Note: the PDK is modified. The flow below ran on ASAP7 with modified .lib files, in which the cells' delays, pin capacitances and power were randomly rescaled. The results are therefore not those of the original ASAP7. The other PDK files (.lef, .gds, wire RC) are unchanged.

===== config.mk =====
export PLATFORM = asap7
export DESIGN_NAME = cdr_lock_ctrl
export DESIGN_NICKNAME = d
export VERILOG_FILES = /design/src/rtl/cdr_pkg.sv /design/src/rtl/cdr_interval_meas.sv /design/src/rtl/cdr_lock_ctrl.sv
export SDC_FILE = /design/constraint.sdc
export NUM_CORES = 1
export LEC_CHECK = 0
export BUFFER_PORTS_ARGS = -buffer_cell BUFx2_ASAP7_75t_R
export CAP_MARGIN = 5
export CORE_ASPECT_RATIO = 0.75
export CORE_MARGIN = 1.2
export CORE_UTILIZATION = 30
export CORNER = TC
export DETAILED_ROUTE_END_ITERATION = 8
export PLACE_DENSITY = 0.52
export SETUP_SLACK_MARGIN = 15.0
export SYNTH_ARGS = -nofsm -noshare
export SYNTH_HDL_FRONTEND = slang
export SYNTH_SLANG_ARGS = --single-unit
export TC_NLDM_LIB_FILES = /design/modified/asap7sc7p5t_AO_RVT_TT_nldm_211120.lib /design/modified/asap7sc7p5t_INVBUF_RVT_TT_nldm_220122.lib /design/modified/asap7sc7p5t_OA_RVT_TT_nldm_211120.lib /design/modified/asap7sc7p5t_SIMPLE_RVT_TT_nldm_211120.lib /design/modified/asap7sc7p5t_SEQ_RVT_TT_nldm_220123.lib

===== constraint.sdc =====
# times in ps, capacitances in fF
create_clock -name i_clk -period 1030 [get_ports i_clk]
set_clock_uncertainty 15 [all_clocks]
set_input_delay 257.5 -clock i_clk [delete_from_list [all_inputs] [get_ports i_clk]]
set_output_delay 257.5 -clock i_clk [all_outputs]
set_load 1 [all_outputs]

===== src/rtl/cdr_pkg.sv =====
// Shared types and helpers for the CDR lock controller.
package cdr_pkg;

  localparam int NBP_W_DEF = 6;

  typedef enum logic [2:0] {
    IDLE      = 3'd0,
    WAIT_EDGE = 3'd1,
    MEASURE   = 3'd2,
    TRACK     = 3'd3,
    LOCKED    = 3'd4
  } cdr_state_e;

  // Increment that sticks at max_v; callers zero-extend narrower counters.
  function automatic logic [7:0] sat_inc(input logic [7:0] v, input logic [7:0] max_v);
    return (v >= max_v) ? max_v : v + 8'd1;
  endfunction

endpackage


===== src/rtl/cdr_interval_meas.sv =====
// Preamble interval measurement: glitch reject, minimum tracking, accepted-edge count, no-edge timeout.
// done/min_ivl/timeout are combinational on the edge cycle; no backpressure, edges are never stalled.
module cdr_interval_meas
  import cdr_pkg::*;
#(
  parameter int NBP_W      = NBP_W_DEF,
  parameter int NBP_MIN    = 4,
  parameter int MEAS_EDGES = 8,
  parameter int TIMEOUT    = 63
) (
  input  logic             i_clk,
  input  logic             i_rst,
  input  logic             i_wait,
  input  logic             i_meas,
  input  logic             i_edge,
  output logic             o_done,
  output logic             o_timeout,
  output logic [NBP_W-1:0] o_min_ivl
);

  localparam logic [7:0] IVL_MAX  = 8'((1 << NBP_W) - 1);
  localparam logic [7:0] TO_LAST  = 8'(TIMEOUT - 1);
  localparam logic [7:0] ACC_LAST = 8'(MEAS_EDGES - 1);

  logic [NBP_W-1:0] ivl_cnt_q, ivl_cnt_d, min_ivl_q, min_ivl_d, ivl_len;
  logic [7:0]       acc_cnt_q, acc_cnt_d, to_cnt_q, to_cnt_d, ivl_inc;
  logic             accept;

  always_comb begin
    ivl_inc   = sat_inc(8'(ivl_cnt_q), IVL_MAX);
    ivl_len   = ivl_inc[NBP_W-1:0];
    accept    = i_meas && i_edge && (ivl_inc >= 8'(NBP_MIN));
    ivl_cnt_d = '0;
    min_ivl_d = '1;
    acc_cnt_d = '0;
    to_cnt_d  = '0;
    o_done    = 1'b0;
    o_timeout = 1'b0;
    if (i_meas) begin
      // Every edge restarts the interval, even one rejected as a glitch.
      ivl_cnt_d = i_edge ? '0 : ivl_len;
      min_ivl_d = min_ivl_q;
      acc_cnt_d = acc_cnt_q;
      if (accept) begin
        if (ivl_len < min_ivl_q) min_ivl_d = ivl_len;
        acc_cnt_d = acc_cnt_q + 8'd1;
        o_done    = (acc_cnt_q == ACC_LAST);
      end
    end
    if ((i_wait || i_meas) && !i_edge) begin
      if (to_cnt_q == TO_LAST) o_timeout = 1'b1;
      else                     to_cnt_d  = to_cnt_q + 8'd1;
    end
  end

  // On the final accepted edge this already includes that edge's interval.
  assign o_min_ivl = min_ivl_d;

  always_ff @(posedge i_clk) begin
    if (i_rst) begin
      ivl_cnt_q <= '0;
      min_ivl_q <= '1;
      acc_cnt_q <= '0;
      to_cnt_q  <= '0;
    end else begin
      ivl_cnt_q <= ivl_cnt_d;
      min_ivl_q <= min_ivl_d;
      acc_cnt_q <= acc_cnt_d;
      to_cnt_q  <= to_cnt_d;
    end
  end

endmodule


===== src/rtl/cdr_lock_ctrl.sv =====
// CDR bring-up sequencer: measure nb_P, run counter_decision, phase-check edges, lock / loss-of-lock.
// Outputs registered, one cycle after the deciding input; no backpressure. CDR_LOCK_CTRL_STATS_EN adds the loss counter.
module cdr_lock_ctrl
  import cdr_pkg::*;
#(
  parameter int NBP_W      = NBP_W_DEF,
  parameter int NBP_MIN    = 4,
  parameter int MEAS_EDGES = 8,
  parameter int TIMEOUT    = 63,
  parameter int PH_TOL     = 2,
  parameter int LOCK_CNT   = 16,
  parameter int MISS_MAX   = 4
) (
  input  logic             i_clk,
  input  logic             i_rst,
  input  logic             i_start,
  input  logic             i_stop,
  input  logic             i_edge,
  input  logic             i_dec,
  output logic             o_cdr_run,
  output logic [NBP_W-1:0] o_nb_p,
  output logic             o_locked,
  output logic             o_err,
  output logic [2:0]       o_state,
  output logic [7:0]       o_loss_cnt
);

  localparam logic [7:0]       LOCK_LAST = 8'(LOCK_CNT - 1);
  localparam logic [7:0]       MISS_LAST = 8'(MISS_MAX - 1);
  localparam logic [NBP_W-1:0] TOL       = PH_TOL[NBP_W-1:0];

  cdr_state_e       state_q, state_d;
  logic             run_q, run_d, locked_q, locked_d, err_q, err_d, loss_q, loss_d;
  logic [NBP_W-1:0] nb_p_q, nb_p_d, ph_cnt_q, ph_cnt_d, ph_next, phase, half, ph_diff, meas_min;
  logic [7:0]       good_cnt_q, good_cnt_d, miss_cnt_q, miss_cnt_d;
  logic [1:0]       dec_cnt_q, dec_cnt_d;
  logic             meas_done, meas_timeout, edge_good, miss_hit;

  cdr_interval_meas #(
    .NBP_W(NBP_W), .NBP_MIN(NBP_MIN), .MEAS_EDGES(MEAS_EDGES), .TIMEOUT(TIMEOUT)
  ) u_meas (
    .i_clk     (i_clk),
    .i_rst     (i_rst),
    .i_wait    (state_q == WAIT_EDGE),
    .i_meas    (state_q == MEASURE),
    .i_edge    (i_edge),
    .o_done    (meas_done),
    .o_timeout (meas_timeout),
    .o_min_ivl (meas_min)
  );

  // An edge landing on the decision strobe has phase 0 and is always bad.
  always_comb begin
    ph_next   = (ph_cnt_q == '1) ? ph_cnt_q : ph_cnt_q + 1'b1;
    phase     = i_dec ? '0 : ph_cnt_q;
    half      = nb_p_q >> 1;
    ph_diff   = (phase >= half) ? phase - half : half - phase;
    edge_good = !i_dec && (ph_diff <= TOL);
  end

  always_comb begin
    state_d    = state_q;
    run_d      = run_q;
    nb_p_d     = nb_p_q;
    locked_d   = locked_q;
    err_d      = 1'b0;
    loss_d     = 1'b0;
    ph_cnt_d   = '0;
    good_cnt_d = good_cnt_q;
    miss_cnt_d = miss_cnt_q;
    dec_cnt_d  = dec_cnt_q;
    miss_hit   = 1'b0;
    // Loss of lock clears counter_decision for a single cycle, then lets it run on the held nb_P.
    if (loss_q) run_d = 1'b1;
    if (i_stop) begin
      state_d    = IDLE;
      run_d      = 1'b0;
      locked_d   = 1'b0;
      good_cnt_d = '0;
      miss_cnt_d = '0;
      dec_cnt_d  = '0;
    end else begin
      case (state_q)
        IDLE: begin
          run_d = 1'b0;
          if (i_start) state_d = WAIT_EDGE;
        end
        WAIT_EDGE: begin
          if (i_edge)            state_d = MEASURE;
          else if (meas_timeout) err_d   = 1'b1;
        end
        MEASURE: begin
          if (meas_done) begin
            nb_p_d     = meas_min;
            run_d      = 1'b1;
            good_cnt_d = '0;
            state_d    = TRACK;
          end else if (meas_timeout) begin
            err_d   = 1'b1;
            state_d = WAIT_EDGE;
          end
        end
        TRACK: begin
          ph_cnt_d = i_dec ? '0 : ph_next;
          if (i_edge) begin
            if (!edge_good) begin
              good_cnt_d = '0;
            end else if (good_cnt_q == LOCK_LAST) begin
              state_d    = LOCKED;
              locked_d   = 1'b1;
              good_cnt_d = '0;
              miss_cnt_d = '0;
              dec_cnt_d  = '0;
            end else begin
              good_cnt_d = good_cnt_q + 8'd1;
            end
          end
        end
        LOCKED: begin
          ph_cnt_d = i_dec ? '0 : ph_next;
          if (i_edge) begin
            dec_cnt_d = '0;
            if (edge_good) miss_cnt_d = '0;
            else           miss_hit   = 1'b1;
          end else if (i_dec) begin
            if (dec_cnt_q == 2'd2) begin
              dec_cnt_d = '0;
              miss_hit  = 1'b1;
            end else begin
              dec_cnt_d = dec_cnt_q + 2'd1;
            end
          end
          if (miss_hit) begin
            if (miss_cnt_q == MISS_LAST) begin
              state_d    = WAIT_EDGE;
              locked_d   = 1'b0;
              err_d      = 1'b1;
              run_d      = 1'b0;
              loss_d     = 1'b1;
              ph_cnt_d   = '0;
              miss_cnt_d = '0;
              dec_cnt_d  = '0;
              good_cnt_d = '0;
            end else begin
              miss_cnt_d = miss_cnt_q + 8'd1;
            end
          end
        end
        default: state_d = IDLE;
      endcase
    end
  end

  always_ff @(posedge i_clk) begin
    if (i_rst) begin
      state_q    <= IDLE;
      run_q      <= 1'b0;
      nb_p_q     <= '0;
      locked_q   <= 1'b0;
      err_q      <= 1'b0;
      loss_q     <= 1'b0;
      ph_cnt_q   <= '0;
      good_cnt_q <= '0;
      miss_cnt_q <= '0;
      dec_cnt_q  <= '0;
    end else begin
      state_q    <= state_d;
      run_q      <= run_d;
      nb_p_q     <= nb_p_d;
      locked_q   <= locked_d;
      err_q      <= err_d;
      loss_q     <= loss_d;
      ph_cnt_q   <= ph_cnt_d;
      good_cnt_q <= good_cnt_d;
      miss_cnt_q <= miss_cnt_d;
      dec_cnt_q  <= dec_cnt_d;
    end
  end

`ifdef CDR_LOCK_CTRL_STATS_EN
  logic [7:0] loss_cnt_q, loss_cnt_d;

  always_comb loss_cnt_d = loss_d ? sat_inc(loss_cnt_q, 8'd255) : loss_cnt_q;

  always_ff @(posedge i_clk) begin
    if (i_rst) loss_cnt_q <= '0;
    else       loss_cnt_q <= loss_cnt_d;
  end

  assign o_loss_cnt = loss_cnt_q;
`else
  assign o_loss_cnt = '0;
`endif

  assign o_cdr_run = run_q;
  assign o_nb_p    = nb_p_q;
  assign o_locked  = locked_q;
  assign o_err     = err_q;
  assign o_state   = state_q;

endmodule


===== asap7_excerpts/config.mk =====
# Some lines of asap7/config.mk
# The design's config.mk overrides what is set with ?=.
export DONT_USE_CELLS          = *x1p*_ASAP7* *xp*_ASAP7*
export DONT_USE_CELLS          += SDF* ICG*
export IO_PLACER_H             ?= M4
export IO_PLACER_V             ?= M5
export PLACE_DENSITY ?= 0.60
export MIN_ROUTING_LAYER       ?= M2
export MIN_CLK_ROUTING_LAYER   ?= M4
export MAX_ROUTING_LAYER       ?= M7

===== asap7_excerpts/tech.lef =====
# Some lines of asap7/lef/asap7_tech_1x_201209.lef
LAYER M2
  TYPE ROUTING ;
  DIRECTION HORIZONTAL ;
  WIDTH 0.018 ;
  PITCH 0.045 0.036 ;
END M2
LAYER M3
  TYPE ROUTING ;
  DIRECTION VERTICAL ;
  PITCH 0.036 ;
  WIDTH 0.018 ;
END M3
LAYER M4
  TYPE ROUTING ;
  DIRECTION HORIZONTAL ;
  PITCH 0.048 ;
  WIDTH 0.024 ;
END M4
LAYER M5
  TYPE ROUTING ;
  DIRECTION VERTICAL ;
  PITCH 0.048 ;
  WIDTH 0.024 ;
END M5
LAYER M6
  TYPE ROUTING ;
  DIRECTION HORIZONTAL ;
  PITCH 0.064 ;
  WIDTH 0.032 ;
END M6
LAYER M7
  TYPE ROUTING ;
  DIRECTION VERTICAL ;
  PITCH 0.064 ;
  WIDTH 0.032 ;
  TYPE ROUTING ;
  DIRECTION VERTICAL ;
END M7
# Some lines of asap7/lef/asap7sc7p5t_28_R_1x_220121a.lef
SITE asap7sc7p5t
  CLASS CORE ;
  SIZE 0.054 BY 0.270 ;
END asap7sc7p5t

===== asap7_excerpts/setRC.tcl =====
# Some lines of asap7/setRC.tcl
# Resistance in kohm and capacitance in fF, per um of wire. Final timing uses extracted values instead.
set_layer_rc -layer M2 -resistance 4.62311E-02 -capacitance 1.84542E-01
set_layer_rc -layer M3 -resistance 3.63251E-02 -capacitance 1.53955E-01
set_layer_rc -layer M4 -resistance 2.03083E-02 -capacitance 1.89434E-01
set_layer_rc -layer M5 -resistance 1.93005E-02 -capacitance 1.71593E-01
set_layer_rc -layer M6 -resistance 1.18619E-02 -capacitance 1.76146E-01
set_layer_rc -layer M7 -resistance 1.25311E-02 -capacitance 1.47030E-01
set_wire_rc -signal -resistance 3.23151E-02 -capacitance 1.73323E-01
set_wire_rc -clock -resistance 5.13971E-02 -capacitance 1.44549E-01

===== asap7_excerpts/modified/cells.lib =====
/* Modified .lib (not the original ASAP7 values) */
/* An excerpt, not the whole library; the values are the modified ones that the flow read. It holds,
   for a selection of cell families, the type with the most total area after synthesis of the first
   run. It also covers part of the worst setup path after synthesis of the first run. Some of that
   path's arcs have their delay table, with only the index points near the path's slews and loads.
   Where several tables fit an arc's edges, the slowest sets its delay; tables that set no delay on
   this path are left out. The other tables are samples, cut to their first index points. All files
   have the units and conditions of the first. Everything else is left out. */
/* /design/modified/asap7sc7p5t_AO_RVT_TT_nldm_211120.lib (modified) */
library (asap7sc7p5t_AO_RVT_TT_nldm_211120) {
  delay_model : table_lookup;
  capacitive_load_unit (1,ff);
  leakage_power_unit : "1pW";
  time_unit : "1ps";
  voltage_unit : "1V";
  input_threshold_pct_fall : 50;
  input_threshold_pct_rise : 50;
  nom_voltage : 0.7;
  output_threshold_pct_fall : 50;
  output_threshold_pct_rise : 50;
  slew_lower_threshold_pct_fall : 10;
  slew_lower_threshold_pct_rise : 10;
  slew_upper_threshold_pct_fall : 90;
  slew_upper_threshold_pct_rise : 90;
  lu_table_template (delay_template_7x7_x1) {
    variable_1 : input_net_transition;
    variable_2 : total_output_net_capacitance;
  }
  cell (AO21x1_ASAP7_75t_R) {
    area : 0.08748;
    leakage_power () {
      value : 106.773;
    }
    pin (Y) {
      direction : output;
      function : "(A1 * A2) + (B)";
    }
    pin (A1) {
      direction : input;
      capacitance : 0.467061;
    }
    pin (A2) {
      direction : input;
      capacitance : 0.478817;
    }
    pin (B) {
      direction : input;
      capacitance : 0.479419;
    }
  }
  cell (AOI211x1_ASAP7_75t_R) {
    area : 0.17496;
    pin (Y) {
      direction : output;
      function : "(!A1 * !B * !C) + (!A2 * !B * !C)";
      timing () {
        related_pin : "A2";
        timing_sense : negative_unate;
        timing_type : combinational;
        cell_fall (delay_template_7x7_x1) {
          index_1 ("10, 20");
          index_2 ("0.72, 1.44, 2.88, 5.76");
          values ( \
            "20.6402, 25.9934, 36.4968, 57.3243", \
            "24.549, 29.9057, 40.5377, 61.1938" \
          );
        }
      }
    }
    pin (A1) {
      direction : input;
      capacitance : 0.689936;
    }
    pin (A2) {
      direction : input;
      capacitance : 0.760249;
    }
    pin (B) {
      direction : input;
      capacitance : 0.739764;
    }
    pin (C) {
      direction : input;
      capacitance : 0.80992;
    }
  }
}
/* /design/modified/asap7sc7p5t_INVBUF_RVT_TT_nldm_220122.lib (modified) */
library (asap7sc7p5t_INVBUF_RVT_TT_nldm_211120) {
  lu_table_template (delay_template_7x7_x1) {
    variable_1 : input_net_transition;
    variable_2 : total_output_net_capacitance;
  }
  power_lut_template (power_template_7x7_x1) {
    variable_1 : input_transition_time;
    variable_2 : total_output_net_capacitance;
  }
  cell (BUFx2_ASAP7_75t_R) {
    area : 0.0729;
    leakage_power () {
      value : 148.704;
    }
    pin (Y) {
      direction : output;
      function : "A";
      internal_power () {
        related_pin : "A";
        rise_power (power_template_7x7_x1) {
          index_1 ("5, 10, 20");
          index_2 ("1.44, 2.88, 5.76");
          values ( \
            "0.102538, 0.107441, 0.111869", \
            "0.100387, 0.104884, 0.109898", \
            "0.095911, 0.0987813, 0.102001" \
          );
        }
      }
    }
    pin (A) {
      direction : input;
      capacitance : 0.395366;
    }
  }
  cell (BUFx6f_ASAP7_75t_R) {
    area : 0.1458;
    pin (Y) {
      direction : output;
      function : "A";
      timing () {
        related_pin : "A";
        timing_sense : positive_unate;
        timing_type : combinational;
        cell_fall (delay_template_7x7_x1) {
          index_1 ("10, 20");
          index_2 ("2.88, 5.76, 11.52");
          values ( \
            "15.7404, 17.7432, 21.0962", \
            "18.9218, 20.8962, 24.2496" \
          );
        }
      }
    }
    pin (A) {
      direction : input;
      capacitance : 0.890124;
    }
  }
  cell (INVx1_ASAP7_75t_R) {
    area : 0.04374;
    leakage_power () {
      value : 55.2515;
    }
    pin (Y) {
      direction : output;
      function : "!A";
      timing () {
        related_pin : "A";
        timing_sense : negative_unate;
        timing_type : combinational;
        cell_rise (delay_template_7x7_x1) {
          index_1 ("5, 10, 20");
          index_2 ("0.72, 1.44");
          values ( \
            "5.80201, 8.26665", \
            "7.30746, 9.75736", \
            "9.73829, 12.8256" \
          );
        }
      }
    }
    pin (A) {
      direction : input;
      capacitance : 0.613729;
    }
  }
}
/* /design/modified/asap7sc7p5t_OA_RVT_TT_nldm_211120.lib (modified) */
library (asap7sc7p5t_OA_RVT_TT_nldm_211120) {
  lu_table_template (delay_template_7x7_x1) {
    variable_1 : input_net_transition;
    variable_2 : total_output_net_capacitance;
  }
  cell (OA21x2_ASAP7_75t_R) {
    area : 0.10206;
    leakage_power () {
      value : 145.814;
    }
    pin (Y) {
      direction : output;
      function : "(A1 * B) + (A2 * B)";
    }
    pin (A1) {
      direction : input;
      capacitance : 0.493669;
    }
    pin (A2) {
      direction : input;
      capacitance : 0.520553;
    }
    pin (B) {
      direction : input;
      capacitance : 0.509662;
    }
  }
  cell (OA33x2_ASAP7_75t_R) {
    area : 0.1458;
    pin (Y) {
      direction : output;
      function : "(A1 * B1) + (A1 * B2) + (A1 * B3) + (A2 * B1) + (A2 * B2) + (A2 * B3) + (A3 * B1) + (A3 * B2) + (A3 * B3)";
      timing () {
        related_pin : "A1";
        timing_sense : positive_unate;
        timing_type : combinational;
        when : "(!A2 * !A3 * B1 * B2 * B3)";
        cell_fall (delay_template_7x7_x1) {
          index_1 ("20, 40, 80, 160");
          index_2 ("1.44, 2.88, 5.76");
          values ( \
            "61.7091, 67.6992, 77.1981", \
            "67.2003, 73.1944, 82.6692", \
            "76.735, 82.8478, 92.4587", \
            "91.7655, 98.2695, 108.239" \
          );
        }
      }
    }
    pin (A1) {
      direction : input;
      capacitance : 0.45902;
    }
    pin (A2) {
      direction : input;
      capacitance : 0.432389;
    }
    pin (A3) {
      direction : input;
      capacitance : 0.489892;
    }
    pin (B1) {
      direction : input;
      capacitance : 0.488487;
    }
    pin (B2) {
      direction : input;
      capacitance : 0.471235;
    }
    pin (B3) {
      direction : input;
      capacitance : 0.520711;
    }
  }
}
/* /design/modified/asap7sc7p5t_SIMPLE_RVT_TT_nldm_211120.lib (modified) */
library (asap7sc7p5t_SIMPLE_RVT_TT_nldm_211120) {
  lu_table_template (delay_template_7x7_x1) {
    variable_1 : input_net_transition;
    variable_2 : total_output_net_capacitance;
  }
  power_lut_template (power_template_7x7_x1) {
    variable_1 : input_transition_time;
    variable_2 : total_output_net_capacitance;
  }
  cell (AND3x1_ASAP7_75t_R) {
    area : 0.08748;
    leakage_power () {
      value : 182.376;
    }
    pin (Y) {
      direction : output;
      function : "(A * B * C)";
      internal_power () {
        related_pin : "C";
        rise_power (power_template_7x7_x1) {
          index_1 ("5, 10, 20");
          index_2 ("0.72, 1.44");
          values ( \
            "0.0499979, 0.0521789", \
            "0.0483538, 0.0504348", \
            "0.0459299, 0.047818" \
          );
        }
      }
    }
    pin (A) {
      direction : input;
      capacitance : 0.524882;
    }
    pin (B) {
      direction : input;
      capacitance : 0.492183;
    }
    pin (C) {
      direction : input;
      capacitance : 0.491538;
    }
  }
  cell (AND4x1_ASAP7_75t_R) {
    area : 0.10206;
    pin (Y) {
      direction : output;
      function : "(A * B * C * D)";
      timing () {
        related_pin : "B";
        timing_sense : positive_unate;
        timing_type : combinational;
        cell_rise (delay_template_7x7_x1) {
          index_1 ("5, 10, 20");
          index_2 ("0.72, 1.44, 2.88");
          values ( \
            "22.9589, 26.3851, 32.1059", \
            "23.8328, 27.2399, 32.965", \
            "25.6216, 29.0205, 34.7374" \
          );
        }
      }
    }
    pin (A) {
      direction : input;
      capacitance : 0.529212;
    }
    pin (B) {
      direction : input;
      capacitance : 0.491744;
    }
    pin (C) {
      direction : input;
      capacitance : 0.488881;
    }
    pin (D) {
      direction : input;
      capacitance : 0.505323;
    }
  }
  cell (MAJx2_ASAP7_75t_R) {
    area : 0.13122;
    leakage_power () {
      value : 222.204;
    }
    pin (Y) {
      direction : output;
      function : "(A * B) + (A * C) + (B * C)";
      timing () {
        related_pin : "A";
        timing_sense : positive_unate;
        timing_type : combinational;
        cell_rise (delay_template_7x7_x1) {
          index_1 ("5, 10, 20");
          index_2 ("1.44, 2.88, 5.76");
          values ( \
            "22.4607, 26.4463, 33.2135", \
            "23.9896, 27.9673, 34.7342", \
            "27.3423, 31.3044, 38.0704" \
          );
        }
      }
    }
    pin (A) {
      direction : input;
      capacitance : 0.549809;
    }
    pin (B) {
      direction : input;
      capacitance : 1.03749;
    }
    pin (C) {
      direction : input;
      capacitance : 0.882289;
    }
  }
  cell (NAND2x1_ASAP7_75t_R) {
    area : 0.08748;
    leakage_power () {
      value : 96.7096;
    }
    pin (Y) {
      direction : output;
      function : "(!A) + (!B)";
      timing () {
        related_pin : "A";
        timing_sense : negative_unate;
        timing_type : combinational;
        cell_rise (delay_template_7x7_x1) {
          index_1 ("5, 10");
          index_2 ("0.72, 1.44");
          values ( \
            "8.71676, 11.2067", \
            "10.1577, 12.7294" \
          );
        }
      }
    }
    pin (A) {
      direction : input;
      capacitance : 0.92087;
    }
    pin (B) {
      direction : input;
      capacitance : 0.921008;
    }
  }
  cell (NOR2x1_ASAP7_75t_R) {
    area : 0.08748;
    leakage_power () {
      value : 125.556;
    }
    pin (Y) {
      direction : output;
      function : "(!A * !B)";
      timing () {
        related_pin : "B";
        timing_sense : negative_unate;
        timing_type : combinational;
        cell_rise (delay_template_7x7_x1) {
          index_1 ("10, 20");
          index_2 ("0.72, 1.44, 2.88, 5.76");
          values ( \
            "11.2676, 14.7661, 21.312, 34.345", \
            "14.2424, 18.3572, 25.0827, 38.1602" \
          );
        }
      }
    }
    pin (A) {
      direction : input;
      capacitance : 0.841142;
    }
    pin (B) {
      direction : input;
      capacitance : 0.854431;
    }
  }
  cell (OR2x2_ASAP7_75t_R) {
    area : 0.08748;
    pin (Y) {
      direction : output;
      function : "(A) + (B)";
      timing () {
        related_pin : "B";
        timing_sense : positive_unate;
        timing_type : combinational;
        cell_rise (delay_template_7x7_x1) {
          index_1 ("10, 20, 40, 80");
          index_2 ("1.44, 2.88");
          values ( \
            "16.0572, 18.8917", \
            "18.8045, 21.5643", \
            "23.3757, 26.1944", \
            "29.6323, 32.5588" \
          );
        }
      }
    }
    pin (A) {
      direction : input;
      capacitance : 0.359769;
    }
    pin (B) {
      direction : input;
      capacitance : 0.369742;
    }
  }
  cell (OR3x1_ASAP7_75t_R) {
    area : 0.08748;
    leakage_power () {
      value : 161.022;
    }
    pin (Y) {
      direction : output;
      function : "(A) + (B) + (C)";
    }
    pin (A) {
      direction : input;
      capacitance : 0.419971;
    }
    pin (B) {
      direction : input;
      capacitance : 0.392674;
    }
    pin (C) {
      direction : input;
      capacitance : 0.392877;
    }
  }
  cell (TIELOx1_ASAP7_75t_R) {
    area : 0.04374;
    leakage_power () {
      value : 1.87082;
    }
    pin (L) {
      direction : output;
      function : "0";
    }
  }
  cell (XNOR2x1_ASAP7_75t_R) {
    area : 0.17496;
    pin (Y) {
      direction : output;
      function : "(A * B) + (!A * !B)";
      timing () {
        related_pin : "B";
        timing_sense : positive_unate;
        timing_type : combinational;
        when : "A";
        cell_fall (delay_template_7x7_x1) {
          index_1 ("20, 40");
          index_2 ("0.72, 1.44, 2.88");
          values ( \
            "25.6465, 28.3863, 33.4112", \
            "32.2003, 34.9906, 40.1186" \
          );
        }
      }
    }
    pin (A) {
      direction : input;
      capacitance : 1.18526;
    }
    pin (B) {
      direction : input;
      capacitance : 1.18275;
    }
  }
  cell (XNOR2x2_ASAP7_75t_R) {
    area : 0.16038;
    leakage_power () {
      value : 423.401;
    }
    pin (Y) {
      direction : output;
      function : "(A * B) + (!A * !B)";
    }
    pin (A) {
      direction : input;
      capacitance : 0.758671;
    }
    pin (B) {
      direction : input;
      capacitance : 0.733471;
    }
  }
}
/* /design/modified/asap7sc7p5t_SEQ_RVT_TT_nldm_220123.lib (modified) */
library (asap7sc7p5t_SEQ_RVT_TT_nldm_220123) {
  lu_table_template (delay_template_7x7) {
    variable_1 : input_net_transition;
    variable_2 : total_output_net_capacitance;
  }
  power_lut_template (passive_power_template_7x1) {
    variable_1 : input_transition_time;
  }
  cell (DFFHQNx1_ASAP7_75t_R) {
    area : 0.2916;
    leakage_power () {
      value : 328.524;
    }
    pin (QN) {
      direction : output;
      function : "IQN";
      timing () {
        related_pin : "CLK";
        timing_sense : non_unate;
        timing_type : rising_edge;
        cell_rise (delay_template_7x7) {
          index_1 ("5, 10");
          index_2 ("0.72, 1.44");
          values ( \
            "35.6331, 39.3365", \
            "36.9446, 40.6522" \
          );
        }
      }
    }
    pin (CLK) {
      direction : input;
      capacitance : 0.493725;
      internal_power () {
        when : "(!D * !QN)";
        fall_power (passive_power_template_7x1) {
          index_1 ("5, 10");
          values ( \
            "0.31561, 0.313723" \
          );
        }
      }
    }
    pin (D) {
      direction : input;
      capacitance : 0.581175;
    }
    ff (IQN,IQNN) {
      clocked_on : "CLK";
      next_state : "!D";
    }
  }
}

# results with the modified .lib
Word-level counts from Yosys, hierarchy flattened
Cells that the tools add are included.

Output and inout port bits: 20. Input bits: 6. Word-level logic and storage cells: 146. Register bits: 65.

Bitwise operators: 4. Reductions and logical operators: 21. Add/subtract/negate cells: 9. Muxes and demuxes: 72. Magnitude comparators: 5. Equality and inequality tests: 21.

Operators by type and width (count): 8-bit two-way mux (14); 6-bit two-way mux (9); 8-bit by 1-bit adder with 8-bit output (second input constant) (4); 3-bit two-way mux (9); 1-bit two-way mux (24); 8-bit one-hot mux with 3 select lines (1); 2-bit two-way mux (8); 2-bit != test (second input constant) (8); 8-bit one-hot mux with 2 select lines (1); 3-bit one-hot mux with 5 select lines (1); 6-bit one-hot mux with 2 select lines (1); 6-bit AND reduction (2); 3-bit != test (second input constant) (3); 3-bit OR reduction (3); 8-bit by 2-bit == test with 1-bit output (second input constant) (1); 8-bit by 3-bit == test with 1-bit output (second input constant) (1); 8-bit by 4-bit == test with 1-bit output (second input constant) (1); 8-bit by 6-bit == test with 1-bit output (second input constant) (1); 8-bit by 3-bit greater-or-equal comparator with 1-bit output (second input constant) (1); 8-bit AND reduction (1); 6-bit by 1-bit adder with 7-bit output (second input constant) (1); 6-bit by 1-bit adder with 6-bit output (second input constant) (1); 3-bit by 2-bit == test with 1-bit output (second input constant) (2); 6-bit == test (second input constant) (1); 24 further kinds (33).

Depth between registers and ports, before layout
Gate-level depths: netlist of the first run.

Depth in word-level cells: 11. Depth in mapped cells: 13. Gate-level depth less buffers: 10.

Modules after synthesis
Synthesis of the first run repeated with hierarchy kept, for this count alone.

Cell total of the unflattened synthesis: 559. Area total of the unflattened synthesis: 67.097 µm².

Modules (own cells, without submodules): cdr_lock_ctrl (area an instance 42.938 µm², sequential area each 10.789 µm², cells each 373, instances 1); cdr_interval_meas (area an instance 24.159 µm², sequential area each 8.165 µm², cells each 186, instances 1).

Least setup slack after synthesis of the first run
Ideal clock, no wire load.

Path type: input to register. From: in i_dec. To: reg good_cnt_q[7]. Cell stages on the path: 13. Arrival: 678.7 ps. Path slack: 326.7 ps. Buffers on the path: 3. Data required time: 1005.4 ps. Library setup time: 9.6 ps. Cells stage by stage: BUFx2 -> NOR2x1 -> OR2x2 -> AND4x1 -> AOI211x1 -> OA33x2 -> XNOR2x1 -> OR5x1 -> BUFx6f -> AOI211x1 -> AO211x2 -> AO32x1 -> BUFx3.

Longest elaborated chain between the ends: 11. Elaborated cells on any way between the ends: 18. Classes of those cells: add/sub (2); order compare (2); eq/ne (1); mux (10); reduce/logical (3).

RTL lines: from (decl) (RTL line cdr_lock_ctrl.sv:19) `input logic i_dec,`; 6-bit two-way mux (RTL line cdr_lock_ctrl.sv:55) `phase = i_dec ? '0 : ph_cnt_q;`; 5-bit by 6-bit subtractor with 6-bit output (tied with other cells) (RTL line cdr_lock_ctrl.sv:57) `ph_diff = (phase >= half) ? phase - half : half - phase;`; 6-bit two-way mux (RTL line cdr_lock_ctrl.sv:57); 6-bit by 2-bit <= comparator with 1-bit output (RTL line cdr_lock_ctrl.sv:58) `edge_good = !i_dec && (ph_diff <= TOL);`; 1-bit logical AND (RTL line cdr_lock_ctrl.sv:58); 1-bit two-way mux (RTL line cdr_lock_ctrl.sv:123) `if (edge_good) miss_cnt_d = '0;`; 1-bit two-way mux (RTL line cdr_lock_ctrl.sv:121) `if (i_edge) begin`; 1-bit two-way mux (RTL line cdr_lock_ctrl.sv:83) `case (state_q)`; 1-bit two-way mux (RTL line cdr_lock_ctrl.sv:75) `if (i_stop) begin`; 2-bit != test (no source line); 5-bit AND reduction (no source line); to (signal assigned) (RTL line cdr_lock_ctrl.sv:174) `good_cnt_q <= good_cnt_d;`; to (decl) (RTL line cdr_lock_ctrl.sv:35) `logic [7:0] good_cnt_q, good_cnt_d, miss_cnt_q, miss_cnt_d;`.

Parallel ways exist; a longest one is shown, timed or not. The select of a mux whose other input is x is not followed. A chain may end at the register's enable or synchronous reset.

Worst setup path in the final report of the first run
From: in i_dec. To: reg ph_cnt_q[2].

Longest elaborated chain between the ends: 11. Elaborated cells on any way between the ends: 17. Classes of those cells: add/sub (2); order compare (2); mux (11); reduce/logical (2).

RTL lines: 6-bit two-way mux (RTL line cdr_lock_ctrl.sv:55); 5-bit by 6-bit subtractor with 6-bit output (tied with other cells) (RTL line cdr_lock_ctrl.sv:57); 6-bit two-way mux (RTL line cdr_lock_ctrl.sv:57); 6-bit by 2-bit <= comparator with 1-bit output (RTL line cdr_lock_ctrl.sv:58); 1-bit logical AND (RTL line cdr_lock_ctrl.sv:58); 1-bit two-way mux (RTL line cdr_lock_ctrl.sv:123); 1-bit two-way mux (RTL line cdr_lock_ctrl.sv:121); 1-bit two-way mux (RTL line cdr_lock_ctrl.sv:83); 1-bit two-way mux (RTL line cdr_lock_ctrl.sv:75); 6-bit two-way mux (RTL line cdr_lock_ctrl.sv:133) `if (miss_hit) begin`; 6-bit one-hot mux with 2 select lines (*) (RTL line cdr_lock_ctrl.sv:83); to (signal assigned) (RTL line cdr_lock_ctrl.sv:173) `ph_cnt_q <= ph_cnt_d;`; to (decl) (RTL line cdr_lock_ctrl.sv:34) `logic [NBP_W-1:0] nb_p_q, nb_p_d, ph_cnt_q, ph_cnt_d, ph_next, phase, half, ph_diff, meas_min;`.

Every way passes the cells marked *; elsewhere a longest branch is shown, timed or not. The select of a mux whose other input is x is not followed.

Cells and area after synthesis of the first run, for the excerpt's cell types
Instances and area: DFFHQNx1 (count 65, area of all instances 18.954 µm²); BUFx2 (count 42, area of all instances 3.062 µm²); AND3x1 (count 34, area of all instances 2.974 µm²); AO21x1 (count 31, area of all instances 2.712 µm²); NAND2x1 (count 30, area of all instances 2.624 µm²); NOR2x1 (count 29, area of all instances 2.537 µm²); OR3x1 (count 28, area of all instances 2.449 µm²); INVx1 (count 54, area of all instances 2.362 µm²); OR2x2 (count 22, area of all instances 1.925 µm²); AND4x1 (count 17, area of all instances 1.735 µm²); OA21x2 (count 17, area of all instances 1.735 µm²); XNOR2x2 (count 10, area of all instances 1.604 µm²); AOI211x1 (count 8, area of all instances 1.400 µm²); MAJx2 (count 3, area of all instances 0.394 µm²); XNOR2x1 (count 2, area of all instances 0.350 µm²); BUFx6f (count 2, area of all instances 0.292 µm²); OA33x2 (count 1, area of all instances 0.146 µm²); TIELOx1 (count 1, area of all instances 0.044 µm²); other types (22) (count 118, area of all instances 14.493 µm²); all cells (count 514, area of all instances 61.790 µm²).

Slew, load and delay along the worst setup path after synthesis of the first run
Ideal clock, no wire load.

Path type: input to register. Input arrival: 257.5 ps.

Arc by arc: BUFx2 (pins A to Y, edge in and out fall to fall, input slew 0.0 ps, fanout 7, load capacitance 5.13 fF, arc delay 21.3 ps); NOR2x1 (pins B to Y, edge in and out fall to rise, input slew 19.2 ps, fanout 5, load capacitance 2.68 fF, arc delay 23.8 ps); OR2x2 (pins B to Y, edge in and out rise to rise, input slew 33.7 ps, fanout 2, load capacitance 1.02 fF, arc delay 21.1 ps); AND4x1 (pins B to Y, edge in and out rise to rise, input slew 8.1 ps, fanout 2, load capacitance 1.22 fF, arc delay 25.9 ps); AOI211x1 (pins A2 to Y, edge in and out rise to fall, input slew 15.5 ps, fanout 5, load capacitance 2.59 fF, arc delay 36.6 ps); OA33x2 (pins A1 to Y, edge in and out fall to fall, input slew 55.9 ps, fanout 1, load capacitance 1.18 fF, arc delay 69.9 ps); XNOR2x1 (pins B to Y, edge in and out fall to fall, input slew 23.0 ps, fanout 1, load capacitance 0.33 fF, arc delay 25.2 ps); OR5x1 (pins B to Y, edge in and out fall to fall, input slew 11.2 ps, fanout 2, load capacitance 1.82 fF, arc delay 39.4 ps); BUFx6f (pins A to Y, edge in and out fall to fall, input slew 19.9 ps, fanout 10, load capacitance 5.25 fF, arc delay 20.5 ps); AOI211x1 (pins B to Y, edge in and out fall to rise, input slew 9.6 ps, fanout 6, load capacitance 4.26 fF, arc delay 43.8 ps); AO211x2 (pins A2 to Y, edge in and out rise to rise, input slew 80.2 ps, fanout 1, load capacitance 0.39 fF, arc delay 49.1 ps); AO32x1 (pins A3 to Y, edge in and out rise to rise, input slew 12.7 ps, fanout 1, load capacitance 0.47 fF, arc delay 29.2 ps); BUFx3 (pins A to Y, edge in and out rise to rise, input slew 14.9 ps, fanout 1, load capacitance 0.58 fF, arc delay 15.4 ps).

Arrival: 678.7 ps. Data required time: 1005.4 ps. Path slack: 326.7 ps.

# results with the modified .lib
==> run metrics, run 1 <==
status=complete, no violations; Max rail drop VDD=0.557 mV; synth cell count leaders=DFFHQNx1, INVx1, BUFx2; hold buffer count at cts=0; RSZ-0062 raised after global routing=no; Max-Cap Viols=0; WL M4=70 µm; GRT Total Usage=0.0499; crit path max fanout=16; Nets=504; wire length on M2=573 µm; worst hold path stage count=2; hpwl dp=883 µm; post-DR vias/cell=7.20; first-pass GRT wire length=1870 µm; asr flop ratio synth=0; Worst Hold Endpoint=u_meas.to_cnt_q[5]; main flop type after synthesis=DFFHQNx1; Tcrit/Tclk final=0.705; Initial Util=0.308; Worst Hold Launch=u_meas.to_cnt_q[5]; CP endpoint kind=flip-flop; H-tree depth=3; CP Launch Type=input port; number of global-route vias before repair=3852; # IOs=26; final hold violations=0; Root Driver=BUFx4; Worst R2R Start=o_nb_p[3]; Final ANT Viol Nets=0; Critical Path AT=750 ps; CP max-delay cell=AOI21x1; r2r setup slk=437 ps; fin cells=592; fmax=1.38 GHz; CTS resizes=0; Crit path top cell by count=AOI211x1; Mapped Area=61.8 µm²; clock buffer depth=2; Synth top area share=0.307; worst hold path class=reg2reg; Routed M3 length=496 µm; # Post-CTS Setup Buffers=0; final setup fails=0; biggest cell delay along the critical path=78 ps; Rows=45; Die ar.=281 µm²; CTS tree=built; DRT Pass-1 Iters=3; GR Overflow Total=0; CTS Buf Count=9; post-synth cell types=40; Synth area leader=DFFHQNx1; final estimated routing congestion in global placement=0.532; actual slew at the worst max-slew pin=132 ps; CTS clock-pin slew for the worst setup and hold paths=18 ps; CP required=1054 ps; chip height=14.8 µm; r2r worst-path depth=10; residual DRC count=0; largest net degree at the start of global routing=39; Area contributors post-synth=DFFHQNx1, BUFx2, AND3x1, AO21x1, NAND2x1; count leader, synth=DFFHQNx1; R2R Path End=ph_cnt_q[2]; 1st-iter DRT viols=100; Setup TNS=0 ps; post-synthesis sequential area ratio=0.307; Skew-Pair Late Insertion Delay=53 ps; Mapped Cells=514; buffers added on ports=17; fraction of layout cells with a size suffix above 1=0.281; Antenna diodes=0; Tmin final=726 ps; Rel. slew slack=0.589; final slew viol count=0; Total Wirelength=1170 µm; vias=4264; P_leak=80.8 nW; area of the core=201 µm²; Wirelength per Cell=1.97 µm; warnings from Yosys=1; Power Density=1430 mW/mm²; clock sink count=65; Critical path origin=i_dec; synthesized flop and latch total=65; type of the worst setup path=in2reg; Buf/Inv on CP=1; Die Span X=19.0 µm; DP Cell Count=577; synthesized area per cell=0.120 µm²; area grow syn2layout=3.23%; CP cell instances=BUFx2 > NOR2x1 > OR2x2 > AND4x1 > AOI211x1 > OA33x2 > XNOR2x1 > OR5x1 > AOI21x1 > OAI21x1 > AOI211x1; cell family with the largest share of critical-path delay=compound AO/OA/AOI/OAI gates
## flip-flops by register name, summed over array words and instances (netlist names)
| register | count |
|---|---|
| o_err | 1 |
| loss_q | 1 |
| o_locked | 1 |
| good_cnt_q | 8 |
| dec_cnt_q | 2 |
| miss_cnt_q | 8 |
| o_state | 3 |
| o_nb_p | 6 |
| o_cdr_run | 1 |
| u_meas.ivl_cnt_q | 6 |
| u_meas.acc_cnt_q | 8 |
| ph_cnt_q | 6 |
| u_meas.to_cnt_q | 8 |
| u_meas.min_ivl_q | 6 |
## worst min-delay path: cells and delay by family (launching register included)
family | cells | cell delay [ps]
flip-flops | 1 | 42
AND/OR/NAND/NOR | 2 | 20
## per-layer routing
metal,vias up,track usage,part of all wire
M4,30,0.0154,0.060
M2,2339,0.134,0.49
M7,-,0,0
M1,1722,-,-
M6,0,0,0
M3,173,0.0832,0.43
M5,0,0.0123,0.021
## area by class of cell
type	instances	area [µm²]
Inverter	55	2.42
Clock inverter	2	0.146
Tie cell	8	0.350
Tap cell	90	2.62
Multi-Input combinational cell	341	36.3
Sequential cell	65	19.0
Timing Repair Buffer	18	1.33
Fill cell	896	137
Clock buffer	13	1.65
## cells by family (layout without fill, tap and decap cells)
group / Yosys count / count (layout) / share of synthesized area
flops: 65 / 65 / 0.307
simple gates: 195 / 195 / 0.287
compound gates: 125 / 125 / 0.247
fa+ha+maj: 3 / 3 / 0.00637
xor+xnor: 18 / 18 / 0.0472
buf+inv: 107 / 88 / 0.105
other cells: 1 / 8 / 0.000708
## power breakdown
part           switching [mW]  leakage [nW]  internal (mW)
Clock                  0.0266          2.51         0.0184
Sequential           0.000330          20.3         0.0411
Combinational         0.00351          58.0        0.00127
Total                  0.0304          80.8         0.0608
## metrics by stage
| stage | hold WS, ps | utilization | setup WS [ps] | total power [mW] | cell area [µm²] |
|---|---|---|---|---|---|
| final | 36.7 | 0.318 | 304 | 0.0913 | 63.8 |
| after global placement | 35.4 | 0.309 | 263 | 0.0478 | 62.0 |
| after floorplan | 34.2 | - | 327 | 0.0475 | 62.1 |
| after detailed placement | 36.4 | 0.309 | 255 | 0.0478 | 62.0 |
| after CTS | 36.8 | 0.318 | 308 | 0.0925 | 63.8 |
| after global routing | 38.7 | 0.318 | 280 | 0.0949 | 63.8 |
## cell usage in the layout (no fill, tap or decap), types with 2 or more instances in the layout
cell and n:
AND2x2 21, OAI22x1 4, BUFx2 17, OR3x1 28, OR2x2 22, TIELOx1 8
AND4x1 17, XNOR2x1 2, NOR2x1 29, XOR2x2 6, INVx1 54, AO21x1 31
AO211x2 9, BUFx4 9, OA211x2 13, AO22x1 4, OR5x1 2, INVx3 2
XNOR2x2 10, AO32x1 14, BUFx10 3, OR4x1 7, AOI211x1 8, AOI21x1 11
DFFHQNx1 65, AND3x1 34, OA21x2 17, NAND2x1 30, NAND3x1 2, OAI21x1 8
MAJx2 3
## how the worst max path moves through the flow
| stage | slack, ps | endpoint | cells after the start |
|---|---|---|---|
| CTS | 308 | ph_cnt_q[2] | 11 |
| floorplan | 327 | good_cnt_q[7] | 13 |
| detailed placement | 255 | ph_cnt_q[2] | 11 |
| finish | 304 | ph_cnt_q[2] | 11 |
| global route | 280 | ph_cnt_q[2] | 11 |
| global placement | 263 | good_cnt_q[7] | 11 |
(Power assumes the default switching activity.)
==> run 2: changes to the inputs <==
==> constraint.sdc (replaced) <==
# times in ps, capacitances in fF
create_clock -name i_clk -period 670 [get_ports i_clk]
set_clock_uncertainty 15 [all_clocks]
set_input_delay 167.5 -clock i_clk [delete_from_list [all_inputs] [get_ports i_clk]]
set_output_delay 167.5 -clock i_clk [all_outputs]
set_load 1 [all_outputs]
# results with the modified .lib
==> run metrics, run 2 (same netlist as run 1, synthesis figures left out) <==
Crit path top cell by count=AOI211x1; Tmin final=610 ps; Seq pwr share=0.428 (-0.026); biggest cell delay along the critical path=73 ps (-5 ps); residual DRC count=0 (unchanged); CTS tree=built; P_leak=81.6 nW (+0.99%); clock share of power=0.522 (+0.029); GR Overflow Total=0 (unchanged); fmax=1.64 GHz; Worst R2R Start=o_nb_p[3]; Power Density=2310 mW/mm² (+62%); CP required=698 ps (-356 ps); Tot Pwr=0.149 mW (+63%); DRT Pass-1 Iters=3 (unchanged); CP Launch Type=input port; Die ar.=281 µm² (unchanged); 1st-iter DRT viols=74 (-26%); Root Driver=BUFx4; area of the core=201 µm² (unchanged); final slew viol count=0 (unchanged); Max rail drop VDD=0.816 mV (+46%); number of global-route vias before repair=3801 (-1.3%); CP endpoint kind=flip-flop; cell family with the largest share of critical-path delay=compound AO/OA/AOI/OAI gates; CTS Buf Count=9 (unchanged); vias=4293 (+0.68%); final setup margin=60.5 ps (-243 ps); Critical path origin=i_dec; Net Sw Power=0.0500 mW (+64%); filler cell count=946 (+5.6%); final estimated routing congestion in global placement=0.538 (+1.0%); Comb pwr share=0.050 (-0.003); clock buffer depth=2 (unchanged); Worst Hold Launch=u_meas.acc_cnt_q[0]; Initial Util=0.308 (unchanged); Final ANT Viol Nets=0 (unchanged); clock sink count=65 (unchanged); Setup TNS=0 ps (unchanged); CTS clock-pin slew for the worst setup and hold paths=18 ps (about the same); largest net degree at the start of global routing=23 (-41%); Antenna diodes=0 (unchanged); area of the multi-input gates=36.3 µm² (unchanged); CP max-delay cell=OA33x2; # Post-CTS Setup Buffers=0 (unchanged); Critical Path AT=638 ps (-113 ps); first-pass GRT wire length=1840 µm (-1.4%); most frequent cells in the layout=DFFHQNx1, INVx1, AND3x1; commonest non-fill, non-tap cell in the layout=DFFHQNx1; GRT Total Usage=0.0497 (-0.000189); H-tree depth=3 (unchanged); Total Wirelength=1160 µm (-0.86%); actual slew at the worst max-slew pin=112 ps (-19.3 ps); Rows=45 (unchanged); # IOs=26 (unchanged); Nets=505 (+0.20%); CP cell instances=BUFx2 > NOR2x1 > OR2x2 > AND4x1 > AOI211x1 > OA33x2 > XNOR2x1 > OR5x1 > AOI211x1 > AO211x2 > AO32x1; Tcrit/Tclk final=0.910; area grow syn2layout=3.92%; Buf/Inv on CP=1 (unchanged); Rel. slew slack=0.649 (+0.0602); CTS resizes=0 (unchanged); Wirelength per Cell=1.94 µm (-1.2%); crit path max fanout=16 (unchanged); Skew-Pair Late Insertion Delay=55 ps (about the same); internal power=0.0985 mW (+62%); Storage cell area=19.0 µm² (unchanged); RSZ-0062 raised after global routing=no; Placement Setup Slack=1.08 ps (-254 ps); worst hold path class=reg2reg; Max-Cap Viols=0 (unchanged); post-DR vias/cell=7.23 (+0.34%); chip height=14.8 µm (unchanged); type of the worst setup path=in2reg; final setup fails=0 (unchanged); Die Span X=19.0 µm (unchanged); buffers added on ports=17 (unchanged); fraction of layout cells with a size suffix above 1=0.284 (+0.00285); status=complete, no violations; final hold violations=0 (unchanged); switch share=0.336 (+0.00282); hpwl dp=882 µm (-0.17%); hold buffer count at cts=0 (unchanged)
## run 2: cell type report
| class | instances | area share |
|---|---|---|
| Tap cell | 90 | 0.0409 |
| Tie cell | 8 | 0.00545 |
| Clock inverter | 3 | 0.00386 |
| Clock buffer | 13 | 0.0293 |
| Timing Repair Buffer | 19 | 0.0220 |
| Inverter | 55 | 0.0377 |
| Sequential cell | 65 | 0.295 |
| Multi-Input combinational cell | 341 | 0.566 |
## run 2: worst paths after layout
kind	slack, ps	cells after the start	endpoint
setup reg to reg	104	10	good_cnt_q[2]
hold / removal	36	2	u_meas.acc_cnt_q[0]
hold reg to reg	36	2	u_meas.acc_cnt_q[0]
setup / recovery	60	11	good_cnt_q[2]
## run 2: per-stage QoR
| step | hold WS, ps | instances | util | instance area [µm²] |
|---|---|---|---|---|
| final | 35.9 | 594 | 0.320 | 64.2 |
| after global routing | 38.4 | 594 | 0.320 | 64.2 |
| after CTS | 36.3 | 594 | 0.320 | 64.2 |
| after detailed placement | 36.0 | 578 | 0.309 | 62.1 |
| after global placement | 35.6 | 578 | 0.309 | 62.1 |
| after floorplan | 34.2 | 521 | - | 62.1 |
## run 2: metal layers
layer | vias up | part of all wire | global-route usage | routed length (µm)
M4 | 28 | 0.077 | 0.0167 | 89
M3 | 194 | 0.41 | 0.0790 | 469
M7 | - | 0 | 0 | 0
M2 | 2347 | 0.49 | 0.135 | 568
M1 | 1724 | - | - | -
M6 | 0 | 0 | 0 | 0
M5 | 0 | 0.024 | 0.0137 | 28
## run 2: tightest hold or removal path, stage by stage (launching register included)
cell and delay [ps]:
DFFHQNx1 42, NAND2x1 8, AND3x1 12
## run 2: power groups by stage
stage	Clock, mW	Combinational [mW]	Sequential [mW]
after floorplan	0	0.00721	0.0657
after global placement	0	0.00737	0.0661
after detailed placement	0	0.00739	0.0661
after CTS	0.0789	0.00742	0.0636
after global routing	0.0827	0.00792	0.0635
final	0.0776	0.00740	0.0636
==> run 3: changes to the inputs <==
--- a/config.mk
+++ b/config.mk
@@ -13,7 +13,8 @@
 export CORNER = TC
 export DETAILED_ROUTE_END_ITERATION = 8
 export PLACE_DENSITY = 0.52
-export SETUP_SLACK_MARGIN = 15.0
+export REMOVE_ABC_BUFFERS = 1
+export SETUP_SLACK_MARGIN = 50.0
 export SYNTH_ARGS = -nofsm -noshare
 export SYNTH_HDL_FRONTEND = slang
 export SYNTH_SLANG_ARGS = --single-unit
# results with the modified .lib
==> run metrics, run 3 (same netlist as run 1, synthesis figures left out) <==
# IOs=26 (unchanged); Rows=45 (unchanged); DRT Pass-1 Iters=3 (unchanged); area of the core=201 µm² (unchanged); Nets=511 (+1.2%); chip height=14.8 µm (unchanged); CP Launch Type=input port; Wirelength per Cell=1.94 µm (-0.14%); clock sink count=65 (unchanged); Tot Pwr=0.140 mW (-5.9%); residual DRC count=0 (unchanged); fraction of layout cells with a size suffix above 1=0.292 (+0.00843); CTS Buf Count=9 (unchanged); post-DR vias/cell=7.00 (-3.1%); P_leak=81.8 nW (+0.21%); number of global-route vias before repair=3889 (+2.3%); hpwl dp=899 µm (+1.9%); Die Span X=19.0 µm (unchanged); largest net degree at the start of global routing=37 (+61%); hold slack=36.1 ps (+0.253 ps); 1st-iter DRT viols=82 (+11%); status=complete, no violations; actual slew at the worst max-slew pin=104 ps (-8.17 ps); Critical path origin=i_dec; Max-Cap Viols=0 (unchanged); CP endpoint kind=flip-flop; Critical Path AT=588 ps (-50 ps); Final ANT Viol Nets=0 (unchanged); Post-Route Utilization=0.320 (about the same); worst hold path stage count=2 (unchanged); most frequent cells in the layout=DFFHQNx1, INVx1, AND3x1; CTS resizes=0 (unchanged); Power Density=2180 mW/mm² (-5.9%); Setup TNS=0 ps (unchanged); fmax=1.79 GHz (+8.9%); worst hold path class=reg2reg; RSZ-0062 raised after global routing=no; clock buffer depth=2 (unchanged); first-pass GRT wire length=1880 µm (+2.0%); GRT Total Usage=0.0508 (+0.00106); CTS clock-pin slew for the worst setup and hold paths=23 ps (+5 ps); type of the worst setup path=in2reg; Antenna diodes=0 (unchanged); crit path max fanout=11 (-5); Tcrit/Tclk final=0.835 (-0.0744); final hold violations=0 (unchanged); Tmin final=560 ps (-49.8 ps); Skew-Pair Late Insertion Delay=55 ps (about the same); Root Driver=BUFx4; r2r worst-path depth=12 (+2); hold buffer count at cts=0 (unchanged); # Post-CTS Setup Buffers=0 (unchanged); Total Wirelength=1170 µm (+0.87%); Worst Hold Launch=u_meas.acc_cnt_q[0]; DP Cell Count=584 (+1.0%); CTS tree=built; Rel. slew slack=0.675 (+0.0255); H-tree depth=3 (unchanged); Initial Util=0.308 (unchanged); CP required=698 ps (about the same); Die ar.=281 µm² (unchanged); GR Overflow Total=0 (unchanged); final slew viol count=0 (unchanged); vias=4201 (-2.1%); final estimated routing congestion in global placement=0.530 (-1.5%); area grow syn2layout=3.99% (about the same); fin cells=600 (+1.0%); final setup fails=0 (unchanged); Max rail drop VDD=0.724 mV (-11%); buffers added on ports=17 (unchanged); Worst R2R Start=o_nb_p[3]; commonest non-fill, non-tap cell in the layout=DFFHQNx1
run 3: cell types whose count changed in the layout (fill, tap and decap cells not counted), sizes merged:
cell | previous run | this run
INV | 58 | 62
BUF | 32 | 34
run 3: cell type report:
class / count / area (µm²)
clock buffers: 9 / 0.919
clock inverters: 7 / 0.671
fillers: 914 / 137
inverters: 55 / 2.42
multi-input cells: 341 / 36.3
flip-flops and latches: 65 / 19.0
well taps: 90 / 2.62
tie cells: 8 / 0.350
repair buffers: 25 / 2.00
run 3: worst max-delay path: stages:
cell	delay, ps
BUFx2	26
BUFx3	27
INVx2	8
AO32x2	42
AOI211x1	33
OA33x2	68
XNOR2x1	25
OR5x1	52
BUFx3	29
AOI211x1	18
BUFx3	24
AO211x2	34
AO32x1	31
run 3: metrics by stage:
stage	area [µm²]	worst slack (ps)
after global placement	62.7	60.7
after global routing	64.3	103
after detailed placement	62.7	53.6
after CTS	64.3	115
final	64.3	110
after floorplan	58.0	71.3
run 3: routing by layer:
metal	global-route usage	wire length [µm]
M6	0	0
M2	0.127	555
M3	0.0899	517
M7	0	0
M5	0.0121	24
M4	0.0188	68
run 3: worst paths after layout:
path                                             to  slack [ps]
worst max-delay path                  good_cnt_q[1]         110
worst min-delay path            u_meas.acc_cnt_q[0]          36
worst max register to register        good_cnt_q[1]         136
worst min register to register  u_meas.acc_cnt_q[0]          36
run 3: where the power goes:
group          total [mW]  switching [mW]  leakage [nW]  internal (mW)
clock              0.0686          0.0492          2.06         0.0195
combinational     0.00778         0.00556          59.5        0.00216
sequential         0.0634        0.000487          20.3         0.0629
